===== config.mk =====
export PLATFORM = asap7
export DESIGN_NAME = sprite_motion_ctrl
export DESIGN_NICKNAME = d
export VERILOG_FILES = /design/src/rtl/sprite_motion_ctrl.sv
export SDC_FILE = /design/constraint.sdc
export NUM_CORES = 1
export LEC_CHECK = 0
export BUFFER_PORTS_ARGS = -buffer_cell BUFx3_ASAP7_75t_R
export CAP_MARGIN = 20
export CORE_MARGIN = 0.75
export CORE_UTILIZATION = 40
export CORNER = TC
export CTS_CLUSTER_DIAMETER = 50
export DETAILED_ROUTE_END_ITERATION = 12
export GPL_TIMING_DRIVEN = 1
export SYNTH_ARGS = -nofsm -noshare
export SYNTH_HDL_FRONTEND = slang
export SYNTH_SLANG_ARGS = --single-unit

===== constraint.sdc =====
# times in ps, capacitances in fF
create_clock -name i_clk_25 -period 600 [get_ports i_clk_25]
set_input_delay 120 -clock i_clk_25 [delete_from_list [all_inputs] [get_ports i_clk_25]]
set_output_delay 120 -clock i_clk_25 [all_outputs]
set_load 0.5 [all_outputs]

===== src/rtl/sprite_motion_ctrl.sv =====
// Per-sprite motion and animation sequencer.
// Once per video frame it steps the sprite position by a signed velocity, handles
// screen-edge contact and advances the animation frame. Game logic reloads
// position/velocity through a valid/ready command port.
// Optional build macro: SPRITE_WRAP_EN (wrap around screen edges instead of bouncing).
// FRAMES must be >= 2 so that o_anim has at least one bit.
module sprite_motion_ctrl #(
    parameter int SCR_W    = 640,
    parameter int SCR_H    = 480,
    parameter int SPR_W    = 64,
    parameter int SPR_H    = 64,
    parameter int FRAMES   = 4,
    parameter int PIXELS   = 4096,
    parameter int ANIM_DIV = 8,
    parameter int VELW     = 8
) (
    input  logic                                i_clk_25,
    input  logic                                i_rst_n,
    input  logic                                i_frame,
    input  logic                                i_enable,
    input  logic                                i_cmd_valid,
    output logic                                o_cmd_ready,
    input  logic [19:0]                         i_cmd_x,
    input  logic [19:0]                         i_cmd_y,
    input  logic [VELW-1:0]                     i_cmd_vx,
    input  logic [VELW-1:0]                     i_cmd_vy,
    output logic [19:0]                         o_x_pos,
    output logic [19:0]                         o_y_pos,
    output logic [$clog2(FRAMES)-1:0]           o_anim,
    output logic [$clog2(FRAMES*PIXELS)-1:0]    o_frame_base,
    output logic                                o_hit_x,
    output logic                                o_hit_y,
    output logic                                o_busy
);

    localparam int AW   = $clog2(FRAMES);
    localparam int FBW  = $clog2(FRAMES * PIXELS);
    localparam int CW   = (ANIM_DIV > 1) ? $clog2(ANIM_DIV) : 1;
    localparam int XMAX = SCR_W - SPR_W;
    localparam int YMAX = SCR_H - SPR_H;

    localparam logic signed [20:0] XMAX_S = 21'(XMAX);
    localparam logic signed [20:0] YMAX_S = 21'(YMAX);
    localparam logic [19:0]        XMAX_U = 20'(XMAX);
    localparam logic [19:0]        YMAX_U = 20'(YMAX);

    typedef enum logic [1:0] {StIdle, StRun, StStepX, StStepY} state_t;

    state_t                  r_state;
    state_t                  w_state_d;
    logic [19:0]             r_x;
    logic [19:0]             r_y;
    logic signed [VELW-1:0]  r_vx;
    logic signed [VELW-1:0]  r_vy;
    logic signed [20:0]      r_nx;      // x shadow, committed together with y
    logic [AW-1:0]           r_anim;
    logic [FBW-1:0]          r_fbase;
    logic [CW-1:0]           r_fcnt;
    logic                    r_hit_x;
    logic                    r_hit_y;

    logic                    w_cmd_acc;
    logic signed [20:0]      w_nx;
    logic signed [20:0]      w_ny;
    logic                    w_hit_x;
    logic                    w_hit_y;
    logic [19:0]             w_cmd_x;
    logic [19:0]             w_cmd_y;
    logic [AW-1:0]           w_anim_nx;

    function automatic logic signed [20:0] f_sext(input logic signed [VELW-1:0] v);
        return {{(21 - VELW){v[VELW-1]}}, v};
    endfunction

    // Edge contact: candidate left the [0, mx] range.
    function automatic logic f_out(input logic signed [20:0] n, input logic signed [20:0] mx);
        return (n < 21'sd0) || (n > mx);
    endfunction

    // Final on-screen position for a candidate coordinate.
    function automatic logic [19:0] f_resolve(input logic signed [20:0] n,
                                              input logic signed [20:0] mx);
        logic signed [20:0] r;
        r = n;
`ifdef SPRITE_WRAP_EN
        if (n < 21'sd0) begin
            r = n + mx + 21'sd1;
        end else if (n > mx) begin
            r = n - (mx + 21'sd1);
        end
`else
        if (n < 21'sd0) begin
            r = 21'sd0;
        end else if (n > mx) begin
            r = mx;
        end
`endif
        return r[19:0];
    endfunction

    // Command handshake, candidate positions, edge detection and clamped load values.
    always_comb begin
        o_cmd_ready = (r_state == StIdle) || (r_state == StRun);
        w_cmd_acc   = i_cmd_valid && o_cmd_ready;
        w_nx        = $signed({1'b0, r_x}) + f_sext(r_vx);
        w_ny        = $signed({1'b0, r_y}) + f_sext(r_vy);
        w_hit_x     = f_out(r_nx, XMAX_S);
        w_hit_y     = f_out(w_ny, YMAX_S);
        w_cmd_x     = (i_cmd_x > XMAX_U) ? XMAX_U : i_cmd_x;
        w_cmd_y     = (i_cmd_y > YMAX_U) ? YMAX_U : i_cmd_y;
        w_anim_nx   = (r_anim == AW'(FRAMES - 1)) ? '0 : r_anim + 1'b1;
    end

    // Next-state logic; an accepted command pre-empts a frame step.
    always_comb begin
        w_state_d = r_state;
        case (r_state)
            StIdle: begin
                if (i_enable && !w_cmd_acc) begin
                    w_state_d = StRun;
                end
            end
            StRun: begin
                if (!i_enable) begin
                    w_state_d = StIdle;
                end else if (i_frame && !w_cmd_acc) begin
                    w_state_d = StStepX;
                end
            end
            StStepX: w_state_d = StStepY;
            StStepY: w_state_d = i_enable ? StRun : StIdle;
            default: w_state_d = StIdle;
        endcase
    end

    // State register.
    always_ff @(posedge i_clk_25 or negedge i_rst_n) begin
        if (!i_rst_n) begin
            r_state <= StIdle;
        end else begin
            r_state <= w_state_d;
        end
    end

    // Position, velocity, animation and hit-pulse registers.
    always_ff @(posedge i_clk_25 or negedge i_rst_n) begin
        if (!i_rst_n) begin
            r_x     <= '0;
            r_y     <= '0;
            r_vx    <= '0;
            r_vy    <= '0;
            r_nx    <= '0;
            r_anim  <= '0;
            r_fbase <= '0;
            r_fcnt  <= '0;
            r_hit_x <= 1'b0;
            r_hit_y <= 1'b0;
        end else begin
            r_hit_x <= 1'b0;
            r_hit_y <= 1'b0;
            if (w_cmd_acc) begin
                r_x     <= w_cmd_x;
                r_y     <= w_cmd_y;
                r_vx    <= i_cmd_vx;
                r_vy    <= i_cmd_vy;
                r_anim  <= '0;
                r_fbase <= '0;
                r_fcnt  <= '0;
            end else if (r_state == StStepX) begin
                r_nx <= w_nx;
            end else if (r_state == StStepY) begin
                r_x     <= f_resolve(r_nx, XMAX_S);
                r_y     <= f_resolve(w_ny, YMAX_S);
                r_hit_x <= w_hit_x;
                r_hit_y <= w_hit_y;
`ifndef SPRITE_WRAP_EN
                if (w_hit_x) begin
                    r_vx <= -r_vx;
                end
                if (w_hit_y) begin
                    r_vy <= -r_vy;
                end
`endif
                if (r_fcnt == CW'(ANIM_DIV - 1)) begin
                    r_fcnt  <= '0;
                    r_anim  <= w_anim_nx;
                    r_fbase <= FBW'(w_anim_nx) * FBW'(PIXELS);
                end else begin
                    r_fcnt <= r_fcnt + 1'b1;
                end
            end
        end
    end

    // Output mapping.
    always_comb begin
        o_x_pos      = r_x;
        o_y_pos      = r_y;
        o_anim       = r_anim;
        o_frame_base = r_fbase;
        o_hit_x      = r_hit_x;
        o_hit_y      = r_hit_y;
        o_busy       = (r_state == StStepX) || (r_state == StStepY);
    end

endmodule


==> impl_metrics.toml, run 1 <==
[drt]
drt_iter0_drc = 130
postRouteAntennaNets = 0
drc = 0
post_drt_wl_per_cell_um = 2.02
wirelength_um = 1530
vias = 5250
dr.pass1.iters = 4
viasPerCell = 6.95

[timing]
finalMaxSlewViolations = 0
fin_crit_sh_pct = 79.9
setup_viol = 0
skew_ps = 3.90
finalCriticalPeriod_ps = 480
max_freq_mhz = 2090
setup_tns_ps = 0
rsz0062_at_grt = "false"
max_slew.worst_pin.slew_ps = 218
max_slew_margin_pct = 31.9
hold_viol_final = 0
holdWs_ps = 56.4

[worst_setup_path]
slowest_stage = "DFFASRHQNx1"
slowest_delay_ps = 92
cp-end-kind = "register"
crit_chain = "OR2x2 -> FAx1 -> INVx1 -> MAJx2 -> AO211x2 -> AND4x2 -> AOI221x1 -> OA211x2 -> OR3x1 -> AOI22x1"
cp.required_ps = 642
cp.arrival_ps = 521
worstSetupStartpointType = "register"
cp_max_fo = 11
crit_type = "reg -> reg"

[run]
max-cap-violations = 0

[clock_tree]
clkTransAtPathRegs_ps = 22
cts_buffers = 9
clock_latency_ps = 63
htreeDepth = 3
cts-root-buf = "BUFx4"
cts_resized = 0
cts_tree = "done"
cts.sinks = 65
cts_buffer_depth = 2
cts_setup_buffers = 0
cts_hold_buf = 0

[die]
rows = 48
start_util_pct = 40.9
ios = 121
die_w_um = 14.7
core_um2 = 170
die_y_um = 14.7
die_area_um2 = 216

[place]
globalplace.congestion = 0.554
dp_hpwl_um = 1150
place_inst = 739
portBuffers = 87

[global_routing]
grt_max_degree = 66
grt_pass1_wl_um = 2350
globalRouteOverflowTotal = 0
grt_use_total_pct = 8.72
grt_pass1_vias = 4957

[cells_and_area]
fin_cells = 755
antenna_cells = 0
area_growth_pct = 16.5
drive_above_1_share_pct = 35.7
nets = 718

[yosys]
yosysSeqAreaShare_pct = 35.5
syn_inst = 520
yosysTopAreaCell = "DFFASRHQNx1"
yosysTopAreaCellShare_pct = 35.5
synth.area.top_cells = "DFFASRHQNx1 35%, BUFx2 5.3%, XNOR2x2 4.8%"
async_flop_share_pct = 100
yosysWarnings = 1
synth.most_common_cell = "DFFASRHQNx1"
synth_ff_type = "DFFASRHQNx1"
avgSynthCellArea_um2 = 0.134
ys_ff_latch = 65
yosys-top-cells-count = "65 x DFFASRHQNx1, 56 x INVx1, 51 x BUFx2"
syn_area_um2 = 69.5
synthDistinctLibCells = 47

[hold_path]
hp-class = "reg -> reg"

[power_and_ir_drop]
p_total_mw = 0.780
ir_drop_uv = 1980
leakagePower_nw = 57.5
p_per_area_mw_per_mm2 = 9630

[run_status]
status = "completed"
## registers in the layout (all words and copies together), names as in the netlist
signal and count:
r_nx 21, o_y_pos 9, r_vx 8, o_hit_x 1
r_fcnt 3, o_x_pos 10, r_vy 8, o_hit_y 1
r_state 2, o_frame_base 2
## stage by stage
step	instance area, um2	worst slack [ps]	utilization (%)
CTS	81.0	120	47.6
floorplan	73.7	167	-
global placement	78.9	131	46.4
finish	81.0	120	47.6
detailed placement	78.9	125	46.4
global route	81.0	98.5	47.6
## worst max-delay path, delay by kind of cell (launching register included)
family / cells / cell delay, ps
AO/OA/AOI/OAI: 4 / 168
AND/OR/NAND/NOR: 3 / 120
flip-flops: 1 / 92
adder cells (fa/ha/maj): 2 / 55
buffers and inverters: 1 / 19
## logic make-up (layout without fill, tap and decap cells)
family / Yosys count / after routing / share of synthesized area, %
other: 2 / 98 / 0.126
AOI/OAI and AO/OA: 133 / 133 / 22.1
DFF: 65 / 65 / 35.5
xor gates and xnor gates: 30 / 30 / 6.96
and+or+nand+nor: 157 / 157 / 20.9
adders and majority gates: 16 / 16 / 3.36
buffers and inverters: 117 / 160 / 11.1
## metal layers
layer | wire length, um | GRT usage (%) | vias to the layer above | part of all wire [%]
M7 | 0 | 0 | - | 0
M6 | 0 | 0 | 0 | 0
M5 | 86 | 3.69 | 0 | 5.6
M4 | 120 | 2.32 | 82 | 7.9
M3 | 735 | 17.6 | 309 | 48
M2 | 586 | 19.1 | 2918 | 38
M1 | - | - | 1941 | -
## final cells by class
type	count	area, um2
Clock buffer	16	2.03
Inverter	56	2.45
Tie cell	98	4.29
Fill cell	936	89.1
Sequential cell	65	24.6
Timing Repair Buffer	88	7.70
Tap cell	96	2.80
Multi-Input combinational cell	336	37.1
## where the power goes
group          internal, mW  switching, mW
Combinational         0.240          0.189
Clock                0.0620         0.0462
Sequential            0.174         0.0685
## placed cells by master (no fill, tap or decap), types with 16 or more instances in the layout
cell type / netlist / final
AND2x2: 19 / 19
AND3x1: 34 / 34
AO21x1: 34 / 34
AO221x1: 16 / 16
BUFx3: 0 / 88
DFFASRHQNx1: 65 / 65
INVx1: 56 / 56
NAND2x1: 18 / 18
OA21x2: 31 / 31
OAI21x1: 23 / 23
OR3x1: 27 / 27
TIEHIx1: 1 / 65
TIELOx1: 1 / 33
XNOR2x2: 21 / 21
## worst paths after layout
| path | startpoint | end | slack [ps] | cells after the start |
|---|---|---|---|---|
| max in group asynchronous | i_rst_n | r_nx[11] | 463 | 1 |
| min | r_nx[19] | r_nx[19] | 56 | 1 |
| max | r_vy[0] | r_vy[7] | 120 | 10 |
| min in group asynchronous | i_rst_n | o_x_pos[1] | 86 | 1 |
| min reg2reg | r_nx[19] | r_nx[19] | 56 | 1 |
| max reg2reg | r_vy[0] | r_vy[7] | 120 | 10 |
No activity file was read; power rests on OpenSTA's default activity.
==> run 2: changes to the inputs <==
--- a/config.mk
+++ b/config.mk
@@ -13,6 +13,7 @@
 export CTS_CLUSTER_DIAMETER = 50
 export DETAILED_ROUTE_END_ITERATION = 12
 export GPL_TIMING_DRIVEN = 1
+export PLACE_DENSITY = 0.65
 export SYNTH_ARGS = -nofsm -noshare
 export SYNTH_HDL_FRONTEND = slang
 export SYNTH_SLANG_ARGS = --single-unit
==> constraint.sdc (replaced) <==
# times in ps, capacitances in fF
create_clock -name i_clk_25 -period 425 [get_ports i_clk_25]
set_input_delay 85 -clock i_clk_25 [delete_from_list [all_inputs] [get_ports i_clk_25]]
set_output_delay 85 -clock i_clk_25 [all_outputs]
set_load 0.5 [all_outputs]
==> run 2 against run 1 <==
Total power increased by 44%. Largest cell class unchanged. Hold slack got worse by 18 ps. Non-clock buffer count increased by 23. Wire length increased by 2.0%. Clock power increased by 28%. Sequential power increased by 31%.
==> impl_metrics.toml, run 2 (synthesis results as in run 1) <==
[timing]
fin_crit_sh_pct = 97.4
setup_viol = 0
finalMaxSlewViolations = 0
max_slew.worst_pin.slew_ps = 217
finalCriticalPeriod_ps = 414
max_slew_margin_pct = 32.2
skew_ps = 4.36
hold_viol_final = 0
setup_tns_ps = 0
max_freq_mhz = 2420
rsz0062_at_grt = "true"

[die]
die_area_um2 = 216
rows = 48
core_um2 = 170
die_y_um = 14.7
ios = 121
die_w_um = 14.7
start_util_pct = 40.9

[worst_setup_path]
cp_common_cell = "MAJx2"
crit_type = "reg -> reg"
cp.arrival_ps = 460
cp-end-kind = "register"
cp.required_ps = 472
worstSetupStartpointType = "register"
slowest_stage = "DFFASRHQNx1"
cp_max_fo = 3
crit_chain = "NOR2x1 -> FAx1 -> INVx1 -> FAx1 -> MAJx2 -> MAJx2 -> MAJx2 -> MAJx2 -> OR4x1 -> OA21x2 -> XNOR2x2 -> OA21x2"
slowest_delay_ps = 65

[hold_path]
hp-class = "in -> reg"

[drt]
vias = 5323
m2Wirelength_um = 574
drc = 0
wirelength_um = 1560
m3WireLength_um = 776
wl_m4_um = 128
dr.pass1.iters = 4
viasPerCell = 6.85
drt_iter0_drc = 180
post_drt_wl_per_cell_um = 2.01
postRouteAntennaNets = 0

[global_routing]
grt_pass1_vias = 5150
globalRouteOverflowTotal = 0
grt_use_total_pct = 9.08
grt_max_degree = 66
grt_pass1_wl_um = 2460

[cells_and_area]
final_cell_mix = "111 x BUFx3, 65 x DFFASRHQNx1, 65 x TIEHIx1"
drive_above_1_share_pct = 37.7
area_growth_pct = 19.0
fin_cells = 777
final_common_cell = "BUFx3"
largest_register = "r_nx"
antenna_cells = 0
design_area_um2 = 82.7
nets = 741
largest_reg_flops = 21

[clock_tree]
cts_buffer_depth = 2
cts-root-buf = "BUFx4"
cts_buffers = 9
cts_resized = 0
cts.sinks = 65
cts_tree = "done"
clkTransAtPathRegs_ps = 22
clock_latency_ps = 63
htreeDepth = 3

[place]
portBuffers = 87
place_inst = 759
dp_hpwl_um = 1180
dpl-instance-area_um2 = 80.7
globalplace.congestion = 0.545

[power_and_ir_drop]
ir_drop_uv = 3120
leakagePower_nw = 60.0
p_per_area_mw_per_mm2 = 13600

[run_status]
status = "completed"

[run]
max-cap-violations = 0
-- run 2: through the flow --
| stage | util, % | hold WS, ps | worst slack (ps) | total power [mW] |
|---|---|---|---|---|
| finish | 48.6 | 38.6 | 11.2 | 1.12 |
| detailed placement | 47.4 | 56.1 | -3.93 | 0.983 |
| CTS | 48.5 | 36.8 | 3.98 | 1.12 |
| global route | 48.6 | 33.6 | -2.27 | 1.17 |
| floorplan | - | 54.3 | -2.70 | 0.884 |
| global placement | 47.4 | 56.3 | 0.769 | 0.975 |
-- run 2: cell type report --
| class | instances | area, um2 |
|---|---|---|
| fill | 896 | 87.4 |
| multi-input combinational | 336 | 37.1 |
| sequential | 65 | 24.6 |
| timing repair buffer | 111 | 9.71 |
| tie | 98 | 4.29 |
| tap | 96 | 2.80 |
| inverter | 56 | 2.45 |
| clock buffer | 14 | 1.68 |
| clock inverter | 1 | 0.0729 |
-- run 2: path summary, 6_finish.rpt --
| check | end | startpoint | depth (start not counted) | slack, ps |
|---|---|---|---|---|
| setup / recovery | r_nx[9] | o_x_pos[0] | 12 | 11 |
| hold / removal | r_vx[3] | i_cmd_vx[3] | 2 | 39 |
| setup reg to reg | r_nx[9] | o_x_pos[0] | 12 | 11 |
| hold reg to reg | r_nx[11] | r_nx[11] | 1 | 56 |
| max in group asynchronous | o_frame_base[12] | i_rst_n | 1 | 322 |
| min in group asynchronous | r_vx[7] | i_rst_n | 1 | 46 |
-- run 2: worst max-delay path: cells and delay by family, from the launching register on --
family          cells  cell delay, ps
fa+ha+maj           6             184
buf+inv             1              20
simple gates        2              61
compound gates      2              39
flops               1              65
xor+xnor            1              28
-- run 2: power breakdown --
group	leakage, nW	switching [mW]	internal [mW]
sequential	10.7	0.0727	0.246
clock	2.21	0.0650	0.0729
combinational	47.1	0.301	0.365
total	60.0	0.439	0.684
-- run 2: timing repair --
| action | in CTS | in global routing |
|---|---|---|
| setup buffers | 1 | 2 |
| setup endpoints to repair | 1 | 2 |
| hold endpoints to repair | 0 | 0 |
| hold buffers | 0 | 0 |
-- run 2: layer usage --
| metal | up-vias | global-route usage (%) | share of wire [%] |
|---|---|---|---|
| M5 | 0 | 3.80 | 5.1 |
| M3 | 332 | 18.8 | 50 |
| M1 | 1985 | - | - |
| M7 | - | 0 | 0 |
| M6 | 0 | 0 | 0 |
| M4 | 81 | 2.11 | 8.2 |
| M2 | 2925 | 19.6 | 37 |
